--- src/rtl/arm_if_pkg.sv ---
// Shared definitions for the instruction-fetch stage.
package arm_if_pkg;

  localparam int WORD_W = 32;

  // AL-condition AND r0,r0,r0: the bubble word latched by IF/ID when no fetch is ready.
  localparam logic [WORD_W-1:0] NOP_INSTR = 32'hE000_0000;

  typedef enum logic [1:0] {
    ISSUE = 2'd0,
    WAIT  = 2'd1,
    HOLD  = 2'd2,
    KILL  = 2'd3
  } fetch_state_e;

endpackage

--- src/rtl/if_fetch_unit.sv ---
// Instruction-fetch stage: program counter, single-outstanding imem request and
// a one-word buffer presenting PC_out / instruction_out to the IF/ID register.
//
// state | meaning
// ------+---------------------------------------------------------------
// ISSUE | request pc this cycle unless stalled or redirected
// WAIT  | one request outstanding, response will be buffered
// HOLD  | buffered word presented (if_valid=1) until IF/ID takes it
// KILL  | one stale request outstanding, its response is discarded
module if_fetch_unit #(
  parameter logic [31:0] RESET_PC  = 32'h0000_0000,
  parameter logic [31:0] NOP_INSTR = arm_if_pkg::NOP_INSTR
) (
  input  logic        clk,
  input  logic        rst,
  input  logic        freeze,
  input  logic        mem_freeze,
  input  logic        branch_taken,
  input  logic [31:0] branch_addr,
  output logic        imem_req,
  output logic [31:0] imem_addr,
  input  logic        imem_ready,
  input  logic [31:0] imem_rdata,
  output logic [31:0] PC_out,
  output logic [31:0] instruction_out,
  output logic        if_valid
);

  import arm_if_pkg::*;

  fetch_state_e      state_q, state_d;
  logic [WORD_W-1:0] pc_q, pc_d;
  logic [WORD_W-1:0] buf_q, buf_d;
  logic              valid_q, valid_d;
  logic              redirect;

  // A cache stall freezes the whole pipe, so it masks a branch redirect.
  assign redirect = branch_taken & ~mem_freeze;

  // State, pc and buffer registers with synchronous reset.
  always_ff @(posedge clk) begin
    if (rst) begin
      state_q <= ISSUE;
      pc_q    <= RESET_PC;
      buf_q   <= NOP_INSTR;
      valid_q <= 1'b0;
    end else begin
      state_q <= state_d;
      pc_q    <= pc_d;
      buf_q   <= buf_d;
      valid_q <= valid_d;
    end
  end

  // Next-state, pc update and response capture.
  always_comb begin
    state_d = state_q;
    pc_d    = pc_q;
    buf_d   = buf_q;
    valid_d = valid_q;
    unique case (state_q)
      ISSUE: begin
        if (!mem_freeze) begin
          if (branch_taken) begin
            pc_d = branch_addr;
          end else begin
            state_d = WAIT;
          end
        end
      end
      WAIT: begin
        // Responses are accepted even under stall; only a redirect drops them.
        if (imem_ready && redirect) begin
          pc_d    = branch_addr;
          state_d = ISSUE;
        end else if (imem_ready) begin
          buf_d   = imem_rdata;
          valid_d = 1'b1;
          state_d = HOLD;
        end else if (redirect) begin
          pc_d    = branch_addr;
          state_d = KILL;
        end
      end
      HOLD: begin
        if (redirect) begin
          pc_d    = branch_addr;
          valid_d = 1'b0;
          state_d = ISSUE;
        end else if (!mem_freeze && !freeze) begin
          pc_d    = pc_q + 32'd4;
          valid_d = 1'b0;
          state_d = ISSUE;
        end
      end
      KILL: begin
        // Still exactly one response outstanding, even after a second redirect.
        if (redirect) begin
          pc_d = branch_addr;
        end
        if (imem_ready) begin
          state_d = ISSUE;
        end
      end
      default: begin
        state_d = ISSUE;
      end
    endcase
  end

  // Outputs come from registers; no rdata bypass. rst forces the bubble immediately.
  assign imem_req        = ~rst & (state_q == ISSUE) & ~mem_freeze & ~branch_taken;
  assign imem_addr       = pc_q;
  assign if_valid        = ~rst & valid_q;
  assign PC_out          = if_valid ? (pc_q + 32'd4) : 32'd0;
  assign instruction_out = if_valid ? buf_q : NOP_INSTR;

  // A response with nothing outstanding means the memory broke the one-request rule.
  a_no_orphan_response : assert property (
    @(posedge clk) disable iff (rst)
      !(imem_ready && ((state_q == ISSUE) || (state_q == HOLD)))
  );

endmodule

--- config.mk ---
export PLATFORM = ihp-sg13g2
export DESIGN_NAME = if_fetch_unit
export DESIGN_NICKNAME = d
export VERILOG_FILES = /design/src/rtl/arm_if_pkg.sv /design/src/rtl/if_fetch_unit.sv
export SDC_FILE = /design/constraint.sdc
export NUM_CORES = 1
export LEC_CHECK = 0
export BUFFER_PORTS_ARGS = -buffer_cell sg13g2_buf_4
export CAP_MARGIN = 20
export CORE_ASPECT_RATIO = 2
export CORE_MARGIN = 17
export CORE_UTILIZATION = 57
export DETAILED_ROUTE_END_ITERATION = 10
export PLACE_DENSITY = 0.89
export SLEW_MARGIN = 20
export SYNTH_ARGS = -nofsm -noshare
export SYNTH_HDL_FRONTEND = slang
export SYNTH_SLANG_ARGS = --single-unit
--- constraint.sdc ---
create_clock -name clk -period 3.4 [get_ports clk]
set_input_delay 0.85 -clock clk [delete_from_list [all_inputs] [get_ports clk]]
set_output_delay 0.85 -clock clk [all_outputs]
set_load 0.05 [all_outputs]
==> flow_summary.toml, run 1 <==
[synthesis]
yosys.area_share.simple = 0.3018
synth_seq_cells = 67
ys_seq_area_frac = 0.4041
synth_xor_area_frac = 0.04825
yosys-mux-area-fraction = 0
synth_comb_area_leader = "simple AND/OR/NAND/NOR gates"
synth_top_area_frac = 0.4041
synth_commonest_cells = "104 x nand2_1, 67 x dfrbpq_1, 57 x a21oi_1"
synth.most_common_cell = "nand2_1"
ys_types = 34
synth_area_leaders = "dfrbpq_1 40%, nand2_1 9.3%, a21oi_1 6.4%"
synth.avg_cell_area_sq_um = 14.03
synth_area_sq_um = 8123
synth-compound-area-share = 0.1619
synthCells = 579
synthFlopType = "dfrbpq_1"
yosysTopAreaCell = "dfrbpq_1"
yosysWarnings = 1

[timing]
setup_viol = 0
drv_fanout = 1
rsz0062_at_grt = "false"
hold_viol_final = 0
worstMarginPinSlew_ns = 0.3810
holdWs_ns = 0.2981
slew_violations = 0
max_freq_mhz = 336.6
skew_ns = 0.007819
timing.final.crit_share = 0.8738
tns_ns = 0
final.min_clock_period_ns = 2.971
relSlewSlack = 0.8481

[floorplanning]
row_count = 44
die_w_um = 118.4
num_tap_cells = 0
core_area_sq_um = 13970
initial_core_util = 0.5814
pin_count = 168
die_h_um = 202.8
die-area_sq_um = 24020

[detailed_routing]
drt_iter0_markers = 416
routedWlPerCell_um = 27.06
drtPass1Iterations = 4
drc = 0
vias = 5075
viasPerCell = 6.049
postRouteAntennaNets = 0
wl_um = 22710

[placement]
dp_hpwl_um = 18240
io_buffer_count = 167
place_inst = 809
gp_congestion = 0.5662

[grt]
grtUsagemetal2 = 0.3817
grt_overflow_total = 0
gr-usage-metal3 = 0.1565
use_metal4 = 0.01170
busiest_layer = "Metal2"
grt_pass1_vias = 4762
track_usage = 0.1307
grt_pass1_wl_um = 34700
grt_max_degree = 17
antenna_found_initial = 0

[layout]
final_util = 0.8319
area.growth.synth_to_final_pct = 43.09
layout-drive-gt1-share = 0.2288
antenna_cells = 0
finish.net_count = 898
final_cells = 839

[power]
leakage_nw = 251.7
powerDensity_nw_per_um2 = 206.3
power_w = 0.002398
ir_worst_vdd_mv = 2.928

[outcome]
status = "finished, violations left"
violations = "max-fanout violations"

[clocking]
path_clk_slew_ns = 0.03
numCtsBuffers = 17
cts_sinks = 67
root_buffer = "buf_8"
postCtsHoldBufs = 0
ctsResizeCount = 0
cts_setup_buffers = 0
cts_tree = "built"
htree_levels = 4
clockBufferDepth = 2
insertion_delay_ns = 0.30

[worst_setup_path]
cp.required_ns = 2.55
critPathKind = "input port to output pin"
cpMaxStageDelayCell = "nand2_1"
timing.rr.end = "imem_addr[26]"
crit_arrival_ns = 2.12
reg2regPathDepth = 6
max_stage_delay_ns = 0.23
path_cells = "buf_4 > inv_1 > nand2_1 > inv_1 > buf_1 > buf_1 > and2_1 > buf_4"
crit_path_end_kind = "output pin"
r2r-start = "imem_addr[3]"
cp_num_buf_inv = 6
crit_path_max_fanout = 8
reg2reg_setup_slack_ns = 1.64
start_kind = "input port"
crit_family = "buffers and inverters"

[worst_hold_path]
hold_start = "buf_q[12]"
whs_endpoint = "buf_q[12]"
hp-class = "flop to flop"
hold_depth = 2

[flow_run]
maxCapViolations = 0
-- power breakdown --
| part | switching [W] | internal (W) |
|---|---|---|
| Clock | 0.000297 | 0.000715 |
| Combinational | 0.000148 | 0.000105 |
| Sequential | 0.0000277 | 0.00111 |
| Total | 0.000473 | 0.00193 |
-- how the worst max path moves through the flow --
stage | slack, ns | start | cells past startpoint | to
CTS | 0.44 | rst | 8 | instruction_out[14]
finish | 0.43 | rst | 8 | instruction_out[14]
floorplan | 0.74 | rst | 7 | instruction_out[20]
global route | 0.33 | rst | 8 | instruction_out[17]
detailed placement | 0.46 | rst | 8 | instruction_out[14]
global placement | 0.55 | rst | 8 | instruction_out[16]
-- through the flow --
step                      area [sq um]  setup slack, ns
after floorplan                   8602           0.7430
after global placement           10800           0.5528
after detailed placement         10800           0.4551
after CTS                        11620           0.4409
after global routing             11620           0.3263
final                            11620           0.4290
-- worst reg2reg max path: stages (launching register included) --
cell	delay [ns]
dfrbpq_1	0.25
nand4_1	0.37
or4_1	0.35
nor3_2	0.22
a22oi_1	0.15
or2_1	0.13
a221oi_1	0.14
-- cells by family (layout without fill, tap and decap cells) --
| family | Yosys count | count (layout) |
|---|---|---|
| AND/OR/NAND/NOR | 287 | 287 |
| AO/OA/AOI/OAI | 128 | 128 |
| buffers and inverters | 69 | 263 |
| flip-flops | 67 | 67 |
| XOR/XNOR | 27 | 27 |
| other | 1 | 67 |
-- final cells by class --
class | instances | area, sq um
clock buffer | 17 | 749.3
multi-input combinational | 442 | 4159
inverter | 15 | 81.65
sequential | 67 | 3282
tie | 67 | 486.3
clock inverter | 13 | 70.76
fill | 527 | 2348
timing repair buffer | 218 | 2794
-- flip-flops by register name (all words and copies together) (netlist names) --
signal and count:
state_q 2, imem_addr 32, valid_q 1, buf_q 32
-- placed cells by master, fill, tap and decap left out, types with 22 or more instances in the layout --
cell type | netlist | final
nor2_1 | 55 | 55
and2_1 | 42 | 42
a22oi_1 | 22 | 22
dfrbpq_1 | 67 | 67
inv_1 | 15 | 28
o21ai_1 | 24 | 24
buf_1 | 34 | 51
a21oi_1 | 57 | 57
buf_4 | 9 | 167
tiehi | 1 | 67
nand2_1 | 104 | 104
-- metal layers --
| layer | vias to the layer above | routed length [um] |
|---|---|---|
| Metal4 | 0 | 2154 |
| Metal2 | 2301 | 12430 |
| Metal5 | - | 0 |
| Metal3 | 315 | 8120 |
| Metal1 | 2459 | - |
Note: power is estimated with default switching activity, not from simulation.
==> run 2, diff against run 1 <==
--- a/config.mk
+++ b/config.mk
@@ -11,6 +11,7 @@
 export CORE_MARGIN = 17
 export CORE_UTILIZATION = 57
 export DETAILED_ROUTE_END_ITERATION = 10
+export MAX_ROUTING_LAYER = Metal4
 export PLACE_DENSITY = 0.89
 export SLEW_MARGIN = 20
 export SYNTH_ARGS = -nofsm -noshare
==> flow_summary.toml, run 2 (synthesized netlist as in run 1, its figures left out) <==
[clocking]
clockBufferDepth = 2
cts_setup_buffers = 0
ctsResizeCount = 0
cts_sinks = 67
insertion_delay_ns = 0.30
numCtsBuffers = 17
root_buffer = "buf_8"
postCtsHoldBufs = 0
path_clk_slew_ns = 0.03
htree_levels = 4
cts_tree = "built"

[grt]
grt_pass1_vias = 4786
track_usage = 0.1812
grt_overflow_total = 0
grt_pass1_wl_um = 34780
grt_max_degree = 17
antenna_found_initial = 0

[detailed_routing]
drc = 0
routed-wl-metal3_um = 8150
wl_um = 22720
drtPass1Iterations = 5
postRouteAntennaNets = 0
viasPerCell = 6.086
wl_metal2_um = 12450
routedWlPerCell_um = 27.08
top_layer_used = "Metal4"
dr_wl_metal4_um = 2113
drt_iter0_markers = 427
vias = 5106

[flow_run]
maxCapViolations = 0

[layout]
area.growth.synth_to_final_pct = 43.09
layout-drive-gt1-share = 0.2288
final_cell_mix = "167 x buf_4, 104 x nand2_1, 67 x dfrbpq_1, 67 x tiehi, 57 x a21oi_1"
antenna_cells = 0
regArea_sq_um = 3282
fillCellCount = 527
layout_commonest_cell = "buf_4"
finish.net_count = 898
multi_input_area_sq_um = 4159
finalInstanceArea_sq_um = 11620
final_util = 0.8319

[worst_setup_path]
crit_path_max_fanout = 8
critPathKind = "input port to output pin"
max_stage_delay_ns = 0.24
cp.required_ns = 2.55
crit_path_end_kind = "output pin"
start_kind = "input port"
crit_arrival_ns = 2.14
path_cells = "buf_4 > inv_1 > nand2_1 > inv_1 > buf_1 > buf_1 > and2_1 > buf_4"
cpMaxStageDelayCell = "nand2_1"

[worst_hold_path]
hp-class = "flop to flop"

[timing]
max_freq_mhz = 334.1
slew_violations = 0
rsz0062_at_grt = "false"
timing.final.crit_share = 0.8803
relSlewSlack = 0.8464
hold_viol_final = 0
worstMarginPinSlew_ns = 0.3852
final.min_clock_period_ns = 2.993
drv_fanout = 1
setup_viol = 0
skew_ns = 0.007277
tns_ns = 0

[power]
powerDensity_nw_per_um2 = 206.2
leakage_nw = 251.7
ir_worst_vdd_mv = 2.904

[outcome]
status = "finished, violations left"
violations = "max-fanout violations"

[floorplanning]
initial_core_util = 0.5814
row_count = 44
num_tap_cells = 0
pin_count = 168
die_h_um = 202.8
die-area_sq_um = 24020
core_area_sq_um = 13970
die_w_um = 118.4

[placement]
gp_congestion = 0.7154
io_buffer_count = 167
place_area_sq_um = 10800
dp_hpwl_um = 18240
run 2: per-stage QoR:
step           hold slack [ns]  power (W)  setup slack, ns  std cells
3_3_place_gp            0.2863   0.001383           0.5528        809
4_1_cts                 0.3001   0.002404           0.4409        839
6_report                0.2997   0.002397           0.4070        839
2_1_floorplan           0.2766   0.001289           0.7430        645
5_1_grt                 0.3115   0.002464           0.3263        839
3_5_place_dp            0.2896   0.001389           0.4551        809
run 2: path summary, 6_finish.rpt:
check               startpoint                  end  slack (ns)  cells after the start
setup / recovery           rst  instruction_out[17]        0.41                      8
hold / removal       buf_q[11]            buf_q[11]        0.30                      2
setup reg to reg  imem_addr[3]        imem_addr[26]        1.64                      6
hold reg to reg      buf_q[11]            buf_q[11]        0.30                      2
run 2: cell type report:
| class | count | area share |
|---|---|---|
| clock buffer | 17 | 0.06447 |
| sequential | 67 | 0.2824 |
| tie | 67 | 0.04184 |
| multi-input combinational | 442 | 0.3578 |
| inverter | 15 | 0.007025 |
| clock inverter | 13 | 0.006088 |
| timing repair buffer | 218 | 0.2404 |
run 2: per-layer routing:
layer,vias to the layer above,track usage
Metal1,2466,-
Metal2,2332,0.3840
Metal3,308,0.1565
Metal4,0,0.01016
Metal5,-,-
run 2: power by group:
group / switching, W / internal, W
registers: 0.0000279 / 0.00111
clock network: 0.000296 / 0.000714
logic: 0.000148 / 0.000105
total: 0.000472 / 0.00192
run 2: critical path, delay by kind of cell:
kind / cells / cell delay [ns]
simple gates: 2 / 0.36
buf+inv: 6 / 0.92
==> run 3, diff against run 2 <==
--- a/config.mk
+++ b/config.mk
@@ -9,10 +9,10 @@
 export CAP_MARGIN = 20
 export CORE_ASPECT_RATIO = 2
 export CORE_MARGIN = 17
-export CORE_UTILIZATION = 57
+export CORE_UTILIZATION = 55
 export DETAILED_ROUTE_END_ITERATION = 10
 export MAX_ROUTING_LAYER = Metal4
-export PLACE_DENSITY = 0.89
+export PLACE_DENSITY = 0.86
 export SLEW_MARGIN = 20
 export SYNTH_ARGS = -nofsm -noshare
 export SYNTH_HDL_FRONTEND = slang
==> flow_summary.toml, run 3 (synthesized netlist as in run 1, its figures left out) <==
[grt]
track_usage = 0.1712
grt_pass1_vias = 4842
grt_pass1_wl_um = 33730
antenna_found_initial = 0
grt_max_degree = 17
grt_overflow_total = 0

[worst_setup_path]
cpMaxStageDelayCell = "nand2_1"
critPathKind = "input port to output pin"
crit_family = "buffers and inverters"
crit_path_max_fanout = 8
crit_path_end_kind = "output pin"
path_cells = "buf_4 > inv_1 > nand2_1 > inv_1 > buf_1 > buf_1 > buf_1 > and2_1 > buf_4"
max_stage_delay_ns = 0.29
start_kind = "input port"
cp_num_buf_inv = 7
worst_path_most_repeated_cell = "buf_1"
cp.required_ns = 2.55
crit_arrival_ns = 2.25

[placement]
dp_hpwl_um = 17780
place_inst = 808
gp_congestion = 0.7117
io_buffer_count = 167

[timing]
worstMarginPinSlew_ns = 0.3749
hold_viol_final = 0
max_freq_mhz = 322.8
final.min_clock_period_ns = 3.097
drv_fanout = 1
skew_ns = 0.006434
rsz0062_at_grt = "false"
holdWs_ns = 0.3011
tns_ns = 0
timing.final.crit_share = 0.9110
setup_viol = 0
slew_violations = 0
relSlewSlack = 0.8505

[floorplanning]
die_h_um = 205.9
num_tap_cells = 0
die_w_um = 119.9
initial_core_util = 0.5716
die-area_sq_um = 24690
row_count = 44
core_area_sq_um = 14210
pin_count = 168

[layout]
layout_commonest_cell = "buf_4"
final_cells = 838
layout-drive-gt1-share = 0.2291
final_cell_mix = "167 x buf_4, 104 x nand2_1, 67 x dfrbpq_1, 67 x tiehi, 57 x a21oi_1"
regArea_sq_um = 3282
multi_input_area_sq_um = 4159
area.growth.synth_to_final_pct = 43.00
fillCellCount = 598
antenna_cells = 0
finish.net_count = 897
final_util = 0.8174

[power]
powerDensity_nw_per_um2 = 205.8
leakage_nw = 254.8
ir_worst_vdd_mv = 3.849

[clocking]
cts_tree = "built"
htree_levels = 4
cts_setup_buffers = 0
root_buffer = "buf_8"
path_clk_slew_ns = 0.03
clockBufferDepth = 2
postCtsHoldBufs = 0
ctsResizeCount = 0
cts_sinks = 67
insertion_delay_ns = 0.30
numCtsBuffers = 17

[detailed_routing]
vias = 4976
postRouteAntennaNets = 0
drt_iter0_markers = 504
routedWlPerCell_um = 26.11
viasPerCell = 5.938
drc = 0
wl_um = 21880
drtPass1Iterations = 4

[outcome]
violations = "max-fanout violations"
status = "finished, violations left"

[worst_hold_path]
hp-class = "flop to flop"

[flow_run]
maxCapViolations = 0
==> run 3: cell count changes in the layout (fill, tap and decap cells not counted) <==
cell   previous run  this run
buf_1            51        50
==> run 3: final timing paths <==
kind	start	end	slack [ns]	cells after the start
setup / recovery	rst	instruction_out[19]	0.30	9
hold / removal	buf_q[17]	buf_q[17]	0.30	2
setup reg to reg	imem_addr[3]	imem_addr[26]	1.63	6
hold reg to reg	buf_q[17]	buf_q[17]	0.30	2
==> run 3: metal layers <==
layer,vias to the layer above,GRT usage,wire length (um)
Metal5,-,-,0
Metal4,0,0.01866,1957
Metal3,256,0.1552,8101
Metal2,2260,0.3438,11820
Metal1,2460,-,-
==> run 3: layout make-up <==
type / instances / share of cell area
Multi-Input combinational cell: 442 / 0.3580
Clock buffer: 17 / 0.06451
Inverter: 15 / 0.007029
Clock inverter: 13 / 0.006092
Timing Repair Buffer: 217 / 0.2399
Sequential cell: 67 / 0.2826
Tie cell: 67 / 0.04186
==> run 3: power by group <==
group / switching (W) / internal [W]
clock: 0.000291 / 0.000715
sequential: 0.0000272 / 0.00111
combinational: 0.000147 / 0.000105
==> run 3: per-stage QoR <==
step	power, W	setup WS [ns]	instance area (sq um)
floorplan	0.001289	0.7430	8602
global placement	0.001382	0.3968	10800
detailed placement	0.001389	0.3336	10800
CTS	0.002399	0.2986	11620
global route	0.002456	0.1288	11620
finish	0.002390	0.3026	11620
==> run 3: worst register-to-register path, delay by kind of cell, from the launching register on <==
kind | cells | stage delay, ns
flops | 1 | 0.27
simple gates | 4 | 1.08
compound gates | 2 | 0.29
